$ cat config.mk
export PLATFORM = asap7
export DESIGN_NAME = serial_adder_s
export DESIGN_NICKNAME = d
export VERILOG_FILES = /design/src/rtl/serial_adder_s_pkg.sv /design/src/rtl/fulladder_s.sv /design/src/rtl/serial_adder_s.sv
export SDC_FILE = /design/constraint.sdc
export NUM_CORES = 1
export LEC_CHECK = 0
export ABC_AREA = 1
export CAP_MARGIN = 20
export CORE_ASPECT_RATIO = 1.75
export CORE_UTILIZATION = 50
export CORNER = WC
export DETAILED_ROUTE_END_ITERATION = 10
export DONT_BUFFER_PORTS = 1
export HOLD_SLACK_MARGIN = 15.0
export PLACE_DENSITY = 0.7
export SYNTH_ARGS = -nofsm -noshare
export SYNTH_HDL_FRONTEND = slang
export SYNTH_SLANG_ARGS = --single-unit
$ cat constraint.sdc
# times in ps, capacitances in fF
create_clock -name clk -period 311 [get_ports clk]
set_clock_uncertainty 20 [all_clocks]
set_input_delay 31.1 -clock clk [delete_from_list [all_inputs] [get_ports clk]]
set_output_delay 31.1 -clock clk [all_outputs]
set_load 0.5 [all_outputs]
$ cat src/rtl/serial_adder_s_pkg.sv
// Shared definitions for the digit-serial adder/subtractor:
// FSM state encodings and digit/counter sizing helpers.
package serial_adder_s_pkg;

    typedef logic [1:0] state_t;

    localparam state_t ST_IDLE = 2'd0;
    localparam state_t ST_RUN  = 2'd1;
    localparam state_t ST_DONE = 2'd2;

    // Number of digit cycles needed for one operation.
    function automatic int digits(input int width, input int digit);
        return width / digit;
    endfunction

    // Digit counter width, never narrower than one bit.
    function automatic int cnt_bits(input int n);
        return (n > 1) ? $clog2(n) : 1;
    endfunction

endpackage

$ cat src/rtl/fulladder_s.sv
// One-bit full adder: two half-adder stages with an OR
// merging their carries.
module fulladder_s (
    input  logic a,
    input  logic b,
    input  logic ci,
    output logic s,
    output logic co
);

    logic p;
    logic g1;
    logic g2;

    assign p  = a ^ b;
    assign g1 = a & b;
    assign s  = p ^ ci;
    assign g2 = p & ci;
    assign co = g1 | g2;

endmodule

$ cat src/rtl/serial_adder_s.sv
// Digit-serial adder/subtractor: DIGIT full-adder cells reused
// over WIDTH/DIGIT cycles with one carry register between them.
module serial_adder_s
    import serial_adder_s_pkg::*;
#(
    parameter int WIDTH = 8,
    parameter int DIGIT = 1
) (
    input  logic             clk,
    input  logic             rst_n,
    input  logic             in_valid,
    output logic             in_ready,
    input  logic [WIDTH-1:0] a,
    input  logic [WIDTH-1:0] b,
    input  logic             cin,
    input  logic             sub,
    output logic             out_valid,
    input  logic             out_ready,
    output logic [WIDTH-1:0] sum,
    output logic             cout,
    output logic             ovf
);

    localparam int N  = digits(WIDTH, DIGIT);
    localparam int CW = cnt_bits(N);

    generate
        if ((WIDTH % DIGIT) != 0 || WIDTH < 2) begin : g_bad_params
            $error("serial_adder_s: WIDTH must be >= 2 and a multiple of DIGIT");
        end
    endgenerate

    state_t          state;
    logic [CW-1:0]   cnt;
    logic            carry;
    logic [WIDTH-1:0] op_a;
    logic [WIDTH-1:0] op_b;
    logic [WIDTH-1:0] acc;
    logic [WIDTH-1:0] acc_next;
    logic [DIGIT:0]   c;
    logic [DIGIT-1:0] s_d;
    logic             last;

    // Operands shift right, so the active digit is always the low DIGIT bits.
    assign c[0] = carry;

    genvar i;
    generate
        for (i = 0; i < DIGIT; i++) begin : g_cell
            fulladder_s u_fa (
                .a  (op_a[i]),
                .b  (op_b[i]),
                .ci (c[i]),
                .s  (s_d[i]),
                .co (c[i+1])
            );
        end
    endgenerate

    // New digit enters at the top; after N cycles acc holds the full sum.
    assign acc_next  = WIDTH'({s_d, acc} >> DIGIT);
    assign last      = (cnt == CW'(N - 1));
    assign in_ready  = (state == ST_IDLE);
    assign out_valid = (state == ST_DONE);

    // FSM, operand/carry datapath and result capture.
    always_ff @(posedge clk) begin
        if (!rst_n) begin
            state <= ST_IDLE;
            cnt   <= '0;
            carry <= 1'b0;
            op_a  <= '0;
            op_b  <= '0;
            acc   <= '0;
            sum   <= '0;
            cout  <= 1'b0;
            ovf   <= 1'b0;
        end else begin
            unique case (state)
                ST_IDLE: begin
                    if (in_valid) begin
                        op_a  <= a;
                        op_b  <= sub ? ~b : b;
                        carry <= sub ? ~cin : cin;
                        cnt   <= '0;
                        state <= ST_RUN;
                    end
                end
                ST_RUN: begin
                    op_a  <= op_a >> DIGIT;
                    op_b  <= op_b >> DIGIT;
                    carry <= c[DIGIT];
                    acc   <= acc_next;
                    if (last) begin
                        sum   <= acc_next;
                        cout  <= c[DIGIT];
                        ovf   <= c[DIGIT] ^ c[DIGIT-1];
                        cnt   <= '0;
                        state <= ST_DONE;
                    end else begin
                        cnt <= cnt + CW'(1);
                    end
                end
                ST_DONE: begin
                    if (out_ready) begin
                        state <= ST_IDLE;
                    end
                end
                default: begin
                    state <= ST_IDLE;
                end
            endcase
        end
    end

endmodule

$ cat asap7_excerpts/config.mk
# From asap7/config.mk (excerpt)
# A value set with ?= is a default, which the design's own settings replace.
export DONT_USE_CELLS          = *x1p*_ASAP7* *xp*_ASAP7*
export DONT_USE_CELLS          += SDF* ICG*
export MIN_ROUTING_LAYER       ?= M2
export MIN_CLK_ROUTING_LAYER   ?= M4
export MAX_ROUTING_LAYER       ?= M7
$ cat asap7_excerpts/tech.lef
# From asap7/lef/asap7_tech_1x_201209.lef (excerpt)
LAYER M2
  TYPE ROUTING ;
  DIRECTION HORIZONTAL ;
  WIDTH 0.018 ;
  PITCH 0.045 0.036 ;
END M2
LAYER M3
  TYPE ROUTING ;
  DIRECTION VERTICAL ;
  PITCH 0.036 ;
  WIDTH 0.018 ;
END M3
LAYER M4
  TYPE ROUTING ;
  DIRECTION HORIZONTAL ;
  PITCH 0.048 ;
  WIDTH 0.024 ;
END M4
LAYER M5
  TYPE ROUTING ;
  DIRECTION VERTICAL ;
  PITCH 0.048 ;
  WIDTH 0.024 ;
END M5
LAYER M6
  TYPE ROUTING ;
  DIRECTION HORIZONTAL ;
  PITCH 0.064 ;
  WIDTH 0.032 ;
END M6
LAYER M7
  TYPE ROUTING ;
  DIRECTION VERTICAL ;
  PITCH 0.064 ;
  WIDTH 0.032 ;
  TYPE ROUTING ;
  DIRECTION VERTICAL ;
END M7
# From asap7/lef/asap7sc7p5t_28_R_1x_220121a.lef (excerpt)
SITE asap7sc7p5t
  CLASS CORE ;
  SIZE 0.054 BY 0.270 ;
END asap7sc7p5t
$ cat asap7_excerpts/setRC.tcl
# From asap7/setRC.tcl (excerpt)
# Resistance in kohm and capacitance in fF, per um of wire. Final timing uses extracted values instead.
set_layer_rc -layer M2 -resistance 4.62311E-02 -capacitance 1.84542E-01
set_layer_rc -layer M3 -resistance 3.63251E-02 -capacitance 1.53955E-01
set_layer_rc -layer M4 -resistance 2.03083E-02 -capacitance 1.89434E-01
set_layer_rc -layer M5 -resistance 1.93005E-02 -capacitance 1.71593E-01
set_layer_rc -layer M6 -resistance 1.18619E-02 -capacitance 1.76146E-01
set_layer_rc -layer M7 -resistance 1.25311E-02 -capacitance 1.47030E-01
set_wire_rc -signal -resistance 3.23151E-02 -capacitance 1.73323E-01
set_wire_rc -clock -resistance 5.13971E-02 -capacitance 1.44549E-01
$ cat asap7_excerpts/cells.lib
/* An excerpt, not the whole library; the values are those that the flow read. It holds, for a
   selection of cell families, the type with the most instances after synthesis of run 1. Some cells
   of the worst setup path after layout of run 1 are included. Some of that path's arcs have their
   delay table, with only the index points near the path's slews and loads. The other tables are
   samples, cut to their first index points. All files have the units and conditions of the first.
   Other cells, attributes and tables are omitted. */
/* asap7/lib/NLDM/asap7sc7p5t_AO_RVT_SS_nldm_211120.lib.gz */
library (asap7sc7p5t_AO_RVT_SS_nldm_211120) {
  delay_model : table_lookup;
  capacitive_load_unit (1,ff);
  leakage_power_unit : "1pW";
  time_unit : "1ps";
  voltage_unit : "1V";
  nom_temperature : 100;
  nom_voltage : 0.63;
  operating_conditions (PVT_0P63V_100C) {
    process : 1;
    temperature : 100;
    voltage : 0.63;
  }
  cell (AOI21x1_ASAP7_75t_R) {
    area : 0.11664;
    leakage_power () {
      value : 1808.77;
    }
    pin (Y) {
      direction : output;
      function : "(!A1 * !B) + (!A2 * !B)";
    }
    pin (A1) {
      direction : input;
      capacitance : 1.02945;
    }
    pin (A2) {
      direction : input;
      capacitance : 0.885352;
    }
    pin (B) {
      direction : input;
      capacitance : 1.06635;
    }
  }
}
/* asap7/lib/NLDM/asap7sc7p5t_INVBUF_RVT_SS_nldm_220122.lib.gz */
library (asap7sc7p5t_INVBUF_RVT_SS_nldm_211120) {
  lu_table_template (delay_template_7x7_x1) {
    variable_1 : input_net_transition;
    variable_2 : total_output_net_capacitance;
  }
  cell (INVx1_ASAP7_75t_R) {
    area : 0.04374;
    leakage_power () {
      value : 707.158;
    }
    pin (Y) {
      direction : output;
      function : "!A";
    }
    pin (A) {
      direction : input;
      capacitance : 0.578766;
    }
  }
  cell (INVx2_ASAP7_75t_R) {
    area : 0.05832;
    pin (Y) {
      direction : output;
      function : "!A";
      timing () {
        related_pin : "A";
        timing_sense : negative_unate;
        timing_type : combinational;
        cell_rise (delay_template_7x7_x1) {
          index_1 ("40, 80, 160");
          index_2 ("1.44, 2.88");
          values ( \
            "19.1038, 26.0429", \
            "25.2373, 34.8508", \
            "33.0349, 46.119" \
          );
        }
      }
    }
    pin (A) {
      direction : input;
      capacitance : 1.10936;
    }
  }
}
/* asap7/lib/NLDM/asap7sc7p5t_SEQ_RVT_SS_nldm_220123.lib */
library (asap7sc7p5t_SEQ_RVT_SS_nldm_220123) {
  lu_table_template (delay_template_7x7) {
    variable_1 : input_net_transition;
    variable_2 : total_output_net_capacitance;
  }
  power_lut_template (passive_power_template_7x1) {
    variable_1 : input_transition_time;
  }
  cell (DFFHQNx1_ASAP7_75t_R) {
    area : 0.2916;
    leakage_power () {
      value : 3148.24;
    }
    pin (QN) {
      direction : output;
      function : "IQN";
      timing () {
        related_pin : "CLK";
        timing_sense : non_unate;
        timing_type : rising_edge;
        cell_fall (delay_template_7x7) {
          index_1 ("40, 80");
          index_2 ("0.72, 1.44, 2.88");
          values ( \
            "81.2066, 89.5065, 102.591", \
            "91.8459, 100.137, 113.216" \
          );
        }
      }
    }
    pin (CLK) {
      direction : input;
      capacitance : 0.446638;
      internal_power () {
        when : "(!D * !QN)";
        fall_power (passive_power_template_7x1) {
          index_1 ("5, 10, 20");
          values ( \
            "0.451302, 0.449199, 0.445102" \
          );
        }
      }
    }
    pin (D) {
      direction : input;
      capacitance : 0.524726;
    }
    ff (IQN,IQNN) {
      clocked_on : "CLK";
      next_state : "!D";
    }
  }
}
/* asap7/lib/NLDM/asap7sc7p5t_SIMPLE_RVT_SS_nldm_211120.lib.gz */
library (asap7sc7p5t_SIMPLE_RVT_SS_nldm_211120) {
  lu_table_template (delay_template_7x7_x1) {
    variable_1 : input_net_transition;
    variable_2 : total_output_net_capacitance;
  }
  cell (AND3x1_ASAP7_75t_R) {
    area : 0.08748;
    pin (Y) {
      direction : output;
      function : "(A * B * C)";
      timing () {
        related_pin : "C";
        timing_sense : positive_unate;
        timing_type : combinational;
        cell_rise (delay_template_7x7_x1) {
          index_1 ("20, 40, 80");
          index_2 ("0.72, 1.44");
          values ( \
            "37.4584, 43.3285", \
            "41.2338, 47.1267", \
            "47.3412, 53.3992" \
          );
        }
      }
    }
    pin (A) {
      direction : input;
      capacitance : 0.548668;
    }
    pin (B) {
      direction : input;
      capacitance : 0.511133;
    }
    pin (C) {
      direction : input;
      capacitance : 0.510343;
    }
  }
  cell (FAx1_ASAP7_75t_R) {
    area : 0.20412;
    pin (CON) {
      direction : output;
      function : "(!A * !B) + (!A * !CI) + (!B * !CI)";
    }
    pin (SN) {
      direction : output;
      function : "(A * B * !CI) + (A * !B * CI) + (!A * B * CI) + (!A * !B * !CI)";
      timing () {
        related_pin : "CI";
        timing_sense : non_unate;
        timing_type : combinational;
        cell_fall (delay_template_7x7_x1) {
          index_1 ("20, 40");
          index_2 ("0.72, 1.44, 2.88");
          values ( \
            "60.3118, 82.4697, 126.206", \
            "65.8908, 87.9102, 131.954" \
          );
        }
      }
    }
    pin (A) {
      direction : input;
      capacitance : 1.68142;
    }
    pin (B) {
      direction : input;
      capacitance : 1.83977;
    }
    pin (CI) {
      direction : input;
      capacitance : 1.3961;
    }
  }
  cell (NAND2x2_ASAP7_75t_R) {
    area : 0.1458;
    pin (Y) {
      direction : output;
      function : "(!A) + (!B)";
      timing () {
        related_pin : "B";
        timing_sense : negative_unate;
        timing_type : combinational;
        cell_rise (delay_template_7x7_x1) {
          index_1 ("80, 160");
          index_2 ("1.44, 2.88");
          values ( \
            "31.0298, 39.5017", \
            "41.5587, 53.3511" \
          );
        }
      }
    }
    pin (A) {
      direction : input;
      capacitance : 1.79122;
    }
    pin (B) {
      direction : input;
      capacitance : 1.91095;
    }
  }
}
The excerpt's cells in the synthesized netlist of run 1
instances and area
  cell type         number  total area (um^2)
  AOI21x1           40      4.666
  DFFHQNx1          39      11.372
  INVx1             32      1.400
  AND3x1            4       0.350
  NAND2x2           3       0.437
  INVx2             2       0.117
  FAx1              1       0.204
  other types (16)  125     14.143
  total             246     32.688

Slew, load and delay along the final worst setup path of run 1
With extracted wires. A load is pins plus wire; the timer also models wire resistance, so a delay can differ from the table's value at that load.

launch
  path type = register -> register
  launch clock arrival = 83.5 ps

arcs
  cell type  arc        edge in and out  input wire delay (ps)  slew at the input (ps)  fanout  load (fF)  arc delay (ps)  output arrival (ps)
  DFFHQNx1   CLK -> QN  rise -> fall     0.0                    63.1                    2       1.86       99.4            182.9
  INVx2      A -> Y     fall -> rise     0.1                    45.3                    2       2.22       23.7            206.8
  FAx1       CI -> SN   rise -> fall     0.3                    28.3                    1       2.30       110.2           317.2
  NAND2x2    B -> Y     fall -> rise     0.3                    113.8                   2       1.69       37.1            354.7
  AND3x1     C -> Y     rise -> rise     0.1                    42.0                    1       0.64       40.9            395.7

at the end point
  arrival = 395.8 ps
  required time = 361.5 ps
  slack = -34.2 ps

==> out/results.tsv, run 1 <==
stage	metric	value	unit
global_route	number of global-route vias before repair	2208	
worst_setup_path	WP data required	362	ps
clocking	Clk pin slew, worst setup/hold paths	63	ps
worst_setup_path	worst path arrival time	396	ps
sta	relative slew slack	61.5	%
drt	wl on M2	209	microns
floorplan	core area	63.7	sq um
clocking	worst-skew pair later-pin latency	84	ps
drt	WL final	605	microns
drt	wire length on M4	31	microns
drt	Vias/cell	5.43	
drt	M3 routed WL	348	microns
drt	DRC	0	
power	Peak VDD IR	1.98	mV
worst_setup_path	delay-heaviest family, CP	adder cells	
sta	Final Cycle Share	111	%
worst_setup_path	crit path cell chain	INVx2 -> FAx1 -> NAND2x2 -> AND3x1	
logic_synthesis	Async SR Flop Fraction	0	%
sta	Setup TNS Final	-755	ps
logic_synthesis	#FFs+latches synth	39	
global_route	busiest grt layer	M3	
global_route	total gr overflow	0	
run_status	status	complete, but fails checks	
layout	Area Overhead vs Synth	36.6	%
drt	DR iter-0 viols	44	
clocking	CTS Buffer Depth	2	
worst_hold_path	Hold Path Class	primary input to flop	
clocking	clock root buffer master	BUFx2	
worst_setup_path	critical path's slowest cell	FAx1	
global_route	M4 Usage GRT	2.43	%
floorplan	IO Pins	34	
logic_synthesis	synthesized instance count	246	
power	Pwr Density	6160	nW/um^2
sta	FMAX	2900	MHz
worst_setup_path	CP Launch Type	flop	
global_route	grt M3 use	17.3	%
run_status	failing checks	negative hold slack, negative setup slack	
clocking	CTS tree	done	
sta	min cycle time layout	345	ps
layout	# diodes	0	
layout	share of layout cells above drive strength 1	50.2	%
sta	Worst-Margin Slew	123	ps
drt	via count	2211	
clocking	CTS sink count	39	
sta	RSZ-0062 raised after global routing	yes	
logic_synthesis	Area contributors post-synth	DFFHQNx1, AOI21x1, NAND2x1, OAI21x1, XOR2x2	
floorplan	Total Die Area	103	sq um
layout	nets	351	
logic_synthesis	syn nets	269	
placed_design	PortBufs	0	
worst_setup_path	Crit Path Category	flop to flop	
drt	DR WL/cell	1.49	microns
sta	final setup fails	39	
worst_setup_path	Reg2Reg Launch Point	carry	
global_route	GRT Util Overall	7.49	%
worst_setup_path	CP endpoint kind	flop	
sta	Slew Viols, Final	0	
placed_design	GPL Wtd Cong	0.515	
global_route	largest net degree at the start of global routing	17	
floorplan	DIE HEIGHT	12.7	microns
sta	Fin. Hold Viols	15	
power	P_leak	0.540	uW
logic_synthesis	cell taking the most area after synthesis	DFFHQNx1	
global_route	global-route M2 utilization	14.1	%
drt	drt pass-1 iters	2	
floorplan	FP Rows	39	
worst_setup_path	WP buf/inv	1	
sta	Min Hold Slack	-86.7	ps
sta	PnR worst setup slack	-34.2	ps
clocking	H-tree Lvls	2	
logic_synthesis	Yosys warning total	1	
worst_setup_path	worst setup path start	carry	
logic_synthesis	area share of the largest cell type after synthesis	34.8	%
logic_synthesis	Avg Cell Area, Syn	0.133	sq um
worst_hold_path	Min-Delay Startpoint	rst_n	
worst_setup_path	slowest cell delay on critical path	110	ps
logic_synthesis	Main synth FF type	DFFHQNx1	
placed_design	dpl hpwl	423	microns
power	Tot Pwr	275	uW
floorplan	Horiz. Die Dim	8.11	microns
logic_synthesis	synthesized area	32.7	sq um
floorplan	Initial Util	51.3	%
job	number of max-cap violations	0	
worst_setup_path	CP Max Fanout	2	
drt	Final ANT Viol Nets	0	
layout	Filler Cell Count	323	
logic_synthesis	Unique masters post-synth	23	
global_route	first-pass GRT wire length	976	microns
logic_synthesis	sequential cell area fraction in the yosys report	34.8	%
clocking	TritonCTS Buffers	5	
-- worst paths after layout --
path	slack, ps	end	cells after the start
setup / recovery	-34	acc[7]	4
hold / removal	-87	sum[7]	2
setup reg to reg	-34	acc[7]	4
hold reg to reg	62	acc[3]	1
-- sequential cells by signal, indices dropped and copies added (netlist names) --
signal,count
state,2
ovf,1
op_b,8
cout,1
op_a,8
carry,1
sum,8
acc,7
cnt,3
-- cell usage in the layout, fill, tap and decap left out, types with 10 or more instances in the layout --
master    instances
BUFx2            58
NAND2x1          12
NAND2x2          18
DFFHQNx1         38
NOR2x1           12
BUFx3            13
OAI21x1          17
INVx1            27
XOR2x2           10
BUFx6f           22
AOI21x1          40
-- metrics by stage --
stage	hold WS (ps)	std cells	util (%)	setup WS [ps]	instance area, sq um
4_1_cts	-88.8	398	65.8	-26.3	41.9
2_1_floorplan	25.6	246	-	-33.5	33.8
3_5_place_dp	15.6	345	58.4	-36.9	37.2
3_3_place_gp	14.8	345	58.4	-31.4	37.2
6_report	-86.7	407	70.1	-34.2	44.6
5_1_grt	-97.2	407	70.1	-45.0	44.6
-- cell families after synthesis --
kind of cell,Yosys count,synth area share (%)
and+or+nand+nor,80,25.9
AOI/OAI and AO/OA,65,22.6
buffers and inverters,51,11.2
DFF,39,34.8
xor gates and xnor gates,10,4.91
adders and majority gates,1,0.624
-- cell type report --
| cell class | instances | area [sq um] | area share, % |
|---|---|---|---|
| Timing Repair Buffer | 91 | 8.85 | 19.8 |
| Clock inverter | 2 | 0.175 | 0.392 |
| Multi-Input combinational cell | 156 | 19.7 | 44.1 |
| Tap cell | 78 | 2.27 | 5.09 |
| Sequential cell | 39 | 11.4 | 25.5 |
| Inverter | 35 | 1.69 | 3.79 |
| Clock buffer | 6 | 0.569 | 1.27 |
-- what timing repair did --
| item | in CTS | in global routing |
|---|---|---|
| hold endpoints to repair | 38 | 16 |
| setup endpoints to repair | 34 | 39 |
| hold buffers | 36 | 1 |
| setup buffers | 8 | 6 |
| cloned | 1 | 2 |
| pin swaps | 9 | 36 |
| gates resized for setup | 28 | 41 |
-- report_power, final --
part | switching [uW] | internal (uW) | total (uW)
clock network | 40.5 | 26.4 | 66.9
logic | 38.6 | 39.4 | 78.4
registers | 4.35 | 125 | 130
total | 83.5 | 191 | 275
-- worst reg2reg max path, stage by stage, from the launching register on --
cell      delay [ps]
DFFHQNx1          99
INVx2             24
FAx1             110
NAND2x2           37
AND3x1            41
-- per-layer routing --
layer	share of wire (%)	vias up
M7	0	-
M6	0	0
M5	2.6	0
M4	5.1	23
M3	58	68
M2	35	1194
M1	-	926
-- cell usage after synthesis, types with 3 or more instances --
master	count
NOR3x1	9
XOR2x2	10
AOI21x1	40
AND3x1	4
BUFx12f	3
NOR2x1	14
OR2x2	7
BUFx6f	3
NAND2x1	27
AO21x1	5
BUFx2	3
INVx1	32
NAND3x1	7
OA21x2	3
AND2x2	7
DFFHQNx1	39
OAI21x1	17
NAND2x2	3
BUFx3	7
Power figures use the tool's default switching activity.
==> run 2, diff against run 1 <==
==> constraint.sdc (replaced) <==
# times in ps, capacitances in fF
create_clock -name clk -period 310 [get_ports clk]
set_clock_uncertainty 20 [all_clocks]
set_input_delay 31 -clock clk [delete_from_list [all_inputs] [get_ports clk]]
set_output_delay 31 -clock clk [all_outputs]
set_load 0.5 [all_outputs]
==> run 2 against run 1 <==
- the run still ends with negative hold slack, negative setup slack unresolved
- via count down 2.3%
- sequential power is essentially flat
- die area stayed put
- hold slack better by 0.64 ps
- global-route usage barely moved
- sequential share of layout area increased by 1.0 points
- non-clock buffer count down 6
- flip-flop and latch count is the same
- final area fell by 3.8%
- largest cell class unchanged
- routed wire length decreased by 3.8%
==> out/results.tsv, run 2 (synthesis gave the netlist of run 1 again) <==
stage	metric	value	unit
global_route	largest net degree at the start of global routing	17	
clocking	H-tree Lvls	2	
drt	DRC	0	
floorplan	Horiz. Die Dim	8.11	microns
worst_setup_path	CP Launch Type	flop	
drt	drt pass-1 iters	2	
global_route	number of global-route vias before repair	2197	
worst_hold_path	Hold Path Class	primary input to flop	
drt	DR WL/cell	1.45	microns
clocking	clock root buffer master	BUFx2	
floorplan	DIE HEIGHT	12.7	microns
worst_setup_path	worst setup path start	carry	
sta	Slew Viols, Final	0	
worst_hold_path	Min-Delay Startpoint	rst_n	
drt	WL final	582	microns
layout	Area Overhead vs Synth	31.4	%
worst_setup_path	CP endpoint	acc[7]	
clocking	CTS tree	done	
worst_setup_path	worst path arrival time	387	ps
placed_design	dpl hpwl	422	microns
floorplan	FP Rows	39	
worst_setup_path	Crit Path Category	flop to flop	
worst_setup_path	flop2flop setup slack	-27	ps
power	P_leak	0.503	uW
layout	Largest regs	op_a (8), op_b (8), sum (8)	
worst_setup_path	WP data required	360	ps
power	internal power	203	uW
clocking	CTS sink count	39	
clocking	worst-skew pair later-pin latency	84	ps
floorplan	Initial Util	51.3	%
floorplan	core area	63.7	sq um
worst_setup_path	Reg2Reg Launch Point	carry	
sta	relative slew slack	65.2	%
power	Seq pwr share	45.5	%
sta	Worst-Margin Slew	112	ps
layout	nets	345	
clocking	Clk pin slew, worst setup/hold paths	63	ps
placed_design	GPL Wtd Cong	0.516	
sta	Final Cycle Share	109	%
layout	commonest non-fill, non-tap cell in the layout	BUFx2	
worst_setup_path	worst r2r path cells	4	
placed_design	pre-CTS WS	-39.6	ps
sta	PnR worst setup slack	-27.4	ps
sta	Setup TNS Final	-561	ps
drt	DR iter-0 viols	25	
power	Sw Ratio	28.7	%
global_route	GRT Util Overall	7.51	%
drt	wire length on M4	30	microns
layout	share of layout cells above drive strength 1	45.2	%
sta	RSZ-0062 raised after global routing	yes	
clocking	CTS Buffer Depth	2	
sta	FMAX	2960	MHz
sta	Fin. Hold Viols	15	
worst_setup_path	Reg2Reg Capture Point	acc[7]	
worst_setup_path	crit path cell chain	INVx2 -> FAx1 -> NAND2x2 -> AND3x1	
run_status	status	complete, but fails checks	
power	clock share of power	28.7	%
drt	wl on M2	202	microns
sta	min cycle time layout	337	ps
worst_setup_path	slowest cell delay on critical path	111	ps
clocking	TritonCTS Buffers	5	
power	P_sw	81.7	uW
layout	commonest non-fill, non-tap cells in the layout	BUFx2, AOI21x1, DFFHQNx1, INVx1, NAND2x1	
floorplan	IO Pins	34	
floorplan	Total Die Area	103	sq um
run_status	failing checks	negative hold slack, negative setup slack	
drt	M3 routed WL	327	microns
placed_design	PortBufs	0	
placed_design	Placed Cells	344	
job	number of max-cap violations	0	
sta	Min Hold Slack	-86.1	ps
worst_setup_path	Stages on worst setup path	4	
power	Pwr Density	6630	nW/um^2
worst_setup_path	critical path's slowest cell	FAx1	
drt	via count	2161	
power	Logic pwr share	25.8	%
worst_setup_path	CP Max Fanout	3	
layout	# diodes	0	
global_route	total gr overflow	0	
worst_setup_path	delay-heaviest family, CP	adder cells	
layout	Non-Filler Instances	401	
worst_setup_path	WP buf/inv	1	
drt	Final ANT Viol Nets	0	
sta	final setup fails	36	
worst_setup_path	CP endpoint kind	flop	
power	Peak VDD IR	2.21	mV
global_route	first-pass GRT wire length	984	microns
drt	Vias/cell	5.39	
run 2: cell types whose count changed in the layout (fill, tap and decap cells not counted), sizes merged:
cell / before / now
BUF: 97 / 91
run 2: per-layer routing:
metal  up-vias  global-route usage [%]  share of wire [%]
M7           -                       0                  0
M6           0                       0                  0
M5           0                    2.69                3.8
M4          22                    2.27                5.2
M3          61                    16.8                 56
M2        1161                    14.7                 35
M1         917                       -                  -
run 2: stage by stage:
step                cell area, sq um  total power, uW  utilization (%)
floorplan                       33.8              186                -
global placement                37.1              192             58.3
detailed placement              37.1              192             58.3
CTS                             42.3              285             66.3
global route                    43.0              295             67.5
finish                          43.0              285             67.5
run 2: cell type report:
class | instances | area, sq um
fill | 353 | 20.7
multi-input combinational | 156 | 18.8
sequential | 39 | 11.4
timing repair buffer | 85 | 7.84
tap | 78 | 2.27
inverter | 35 | 1.74
clock buffer | 6 | 0.802
clock inverter | 2 | 0.146
run 2: how the worst min path moves through the flow:
stage	endpoint	slack, ps	cells after the start
2_1_floorplan	op_a[7]	25	2
3_3_place_gp	sum[7]	15	2
3_5_place_dp	sum[1]	16	2
4_1_cts	sum[7]	-90	2
5_1_grt	sum[7]	-96	2
6_report	sum[7]	-86	2
run 2: power by group through the flow:
stage          sequential, uW  clock [uW]  combinational [uW]
6_report                  130        81.8                73.6
5_1_grt                   130        87.2                77.6
4_1_cts                   130        83.4                71.4
3_5_place_dp              135           0                57.5
3_3_place_gp              135           0                57.1
2_1_floorplan             135           0                51.4
run 2: worst reg2reg max path, delay by kind of cell (launching register included):
kind / cells / stage delay (ps)
adder cells (fa/ha/maj): 1 / 111
flip-flops: 1 / 97
AND/OR/NAND/NOR: 2 / 76
buffers and inverters: 1 / 20
run 2: timing repair:
action                                  CTS  global route
hold buffers                             37             1
endpoints found under the setup margin   37            40
pin swaps                                 6            13
cloned                                    1             1
setup buffers                             8             2
gates resized for setup                  33            14
hold endpoints to repair                 38            16
==> run 3, diff against run 2 <==
--- a/config.mk
+++ b/config.mk
@@ -13,7 +13,7 @@
 export DETAILED_ROUTE_END_ITERATION = 10
 export DONT_BUFFER_PORTS = 1
 export HOLD_SLACK_MARGIN = 15.0
-export PLACE_DENSITY = 0.7
+export PLACE_DENSITY = 0.68
 export SYNTH_ARGS = -nofsm -noshare
 export SYNTH_HDL_FRONTEND = slang
 export SYNTH_SLANG_ARGS = --single-unit
==> constraint.sdc (replaced) <==
# times in ps, capacitances in fF
create_clock -name clk -period 320 [get_ports clk]
set_clock_uncertainty 20 [all_clocks]
set_input_delay 32 -clock clk [delete_from_list [all_inputs] [get_ports clk]]
set_output_delay 32 -clock clk [all_outputs]
set_load 0.5 [all_outputs]
==> run 3 against run 2 <==
- the flow still finishes with violations (negative hold slack, negative setup slack)
- global-route usage down 0.44 points
- fmax fell by 0.40%
- non-clock buffer count down 10
- critical path depth grew 2
- clock power is 6.6% higher
- utilization shrank 1.1 points
- first-iteration DRC count up 76%
- power is 1.1% lower
- hold slack improved by 2.9 ps
- via count down 4.3%
- largest cell class unchanged
- highest routed layer unchanged
==> out/results.tsv, run 3 (synthesis gave the netlist of run 1 again) <==
stage	metric	value	unit
layout	Filler Cell Count	335	
placed_design	PortBufs	0	
sta	Fin. Hold Viols	15	
clocking	H-tree Lvls	2	
sta	PnR worst setup slack	-18.7	ps
floorplan	IO Pins	34	
power	Pwr Density	6660	nW/um^2
layout	Area Overhead vs Synth	29.4	%
floorplan	FP Rows	39	
placed_design	dpl hpwl	408	microns
global_route	total gr overflow	0	
clocking	TritonCTS Buffers	5	
sta	Worst-Margin Slew	112	ps
global_route	number of global-route vias before repair	2123	
worst_hold_path	hold depth	2	
drt	M3 routed WL	307	microns
drt	drt pass-1 iters	3	
clocking	clock root buffer master	BUFx2	
clocking	CTS Buffer Depth	2	
worst_hold_path	Min-Delay Startpoint	rst_n	
layout	commonest non-fill, non-tap cells in the layout	BUFx2, AOI21x1, DFFHQNx1, INVx1, NAND2x1	
worst_setup_path	worst path arrival time	376	ps
drt	DR iter-0 viols	44	
run_status	failing checks	negative hold slack, negative setup slack	
sta	min cycle time layout	339	ps
placed_design	pre-CTS WS	-28.0	ps
clocking	worst-skew pair later-pin latency	81	ps
worst_setup_path	CP Max Fanout	6	
global_route	first-pass GRT wire length	939	microns
floorplan	Total Die Area	103	sq um
clocking	CTS tree	done	
drt	wl on M2	193	microns
sta	RSZ-0062 raised after global routing	yes	
worst_hold_path	Hold Path Class	primary input to flop	
worst_setup_path	Reg2Reg Capture Point	op_a[5]	
layout	register area	11.4	sq um
worst_setup_path	CP endpoint kind	flop	
power	Peak VDD IR	3.03	mV
sta	relative slew slack	64.9	%
sta	Final Cycle Share	106	%
power	internal power	205	uW
power	clock share of power	31.0	%
floorplan	Initial Util	51.3	%
worst_setup_path	flop2flop setup slack	-19	ps
power	Logic pwr share	24.4	%
power	Seq pwr share	44.6	%
layout	area occupied by multi-input gates	19.0	sq um
drt	DRC	0	
sta	FMAX	2950	MHz
worst_setup_path	Crit Path Category	flop to flop	
drt	Final ANT Viol Nets	0	
drt	DR WL/cell	1.40	microns
drt	via count	2067	
worst_hold_path	Worst Hold End	sum[7]	
sta	Slew Viols, Final	0	
floorplan	core area	63.7	sq um
placed_design	GPL Wtd Cong	0.518	
floorplan	DIE HEIGHT	12.7	microns
drt	WL final	547	microns
global_route	GRT Util Overall	7.07	%
worst_setup_path	CP Launch Type	flop	
drt	Vias/cell	5.29	
power	Sw Ratio	27.0	%
worst_setup_path	worst r2r path cells	6	
global_route	largest net degree at the start of global routing	17	
layout	commonest non-fill, non-tap cell in the layout	BUFx2	
sta	Min Hold Slack	-83.1	ps
layout	Largest regs	op_a (8), op_b (8), sum (8)	
clocking	CTS sink count	39	
worst_setup_path	Reg2Reg Launch Point	state[1]	
worst_setup_path	WP data required	357	ps
floorplan	Horiz. Die Dim	8.11	microns
clocking	Clk pin slew, worst setup/hold paths	60	ps
power	P_sw	76.0	uW
layout	nets	335	
job	number of max-cap violations	0	
layout	# diodes	0	
power	P_leak	0.485	uW
run_status	status	complete, but fails checks	
layout	share of layout cells above drive strength 1	44.7	%
power	Tot Pwr	282	uW
drt	wire length on M4	30	microns
sta	final setup fails	11	
==> run 3: changes by cell type in the layout (fill, tap and decap cells not counted), sizes merged <==
cell,delta
BUF,-8
INV,-2
==> run 3: worst max-delay path by stage <==
| stage | start | to | slack (ps) |
|---|---|---|---|
| after floorplan | state[1] | acc[7] | -24 |
| after global placement | carry | acc[7] | -19 |
| final | state[1] | op_a[5] | -19 |
| after CTS | carry | acc[7] | -21 |
| after global routing | carry | acc[7] | -35 |
| after detailed placement | carry | acc[7] | -28 |
==> run 3: power by group through the flow <==
stage	Sequential (uW)	Clock, uW	Combinational [uW]
6_report	126	87.2	68.8
3_3_place_gp	130	0	56.0
2_1_floorplan	131	0	49.3
4_1_cts	126	88.3	65.4
5_1_grt	126	91.9	72.1
3_5_place_dp	131	0	56.2
==> run 3: critical path: stages, from the launching register on <==
cell and delay, ps:
DFFHQNx2 116, BUFx6f 41, NAND2x2 31, BUFx6f 44, NAND2x2 15, AND2x2 31
AOI21x1 17
==> run 3: layout make-up <==
cell class / count / share of cell area, %
Multi-Input combinational cell: 156 / 44.9
Inverter: 35 / 3.96
Clock buffer: 8 / 2.55
Sequential cell: 39 / 26.9
Tap cell: 78 / 5.38
Timing Repair Buffer: 75 / 16.2
==> run 3: per-stage QoR <==
| stage | instances | util (%) | cell area, sq um | hold WS [ps] | TNS (ps) |
|---|---|---|---|---|---|
| after floorplan | 246 | - | 33.7 | 26.5 | -299 |
| after CTS | 385 | 64.6 | 41.1 | -86.5 | -69.4 |
| final | 391 | 66.4 | 42.3 | -83.1 | -125 |
| after global placement | 342 | 58.6 | 37.3 | 15.7 | -36.0 |
| after global routing | 391 | 66.4 | 42.3 | -93.1 | -266 |
| after detailed placement | 342 | 58.6 | 37.3 | 15.9 | -53.3 |
==> run 3: repair_timing <==
action                                  CTS  global route
cloned                                    0             1
hold endpoints to repair                 38            18
hold buffers                             34             3
gates resized for setup                   8            13
endpoints found under the setup margin    8            31
setup buffers                             1             2
pin swaps                                 6             6
==> run 3: routing by layer <==
layer,part of all wire (%),vias to the layer above,GRT usage (%)
M2,35,1086,13.3
M5,2.7,0,2.44
M3,56,60,16.1
M6,0,0,0
M7,0,-,0
M1,-,896,-
M4,5.5,25,2.35
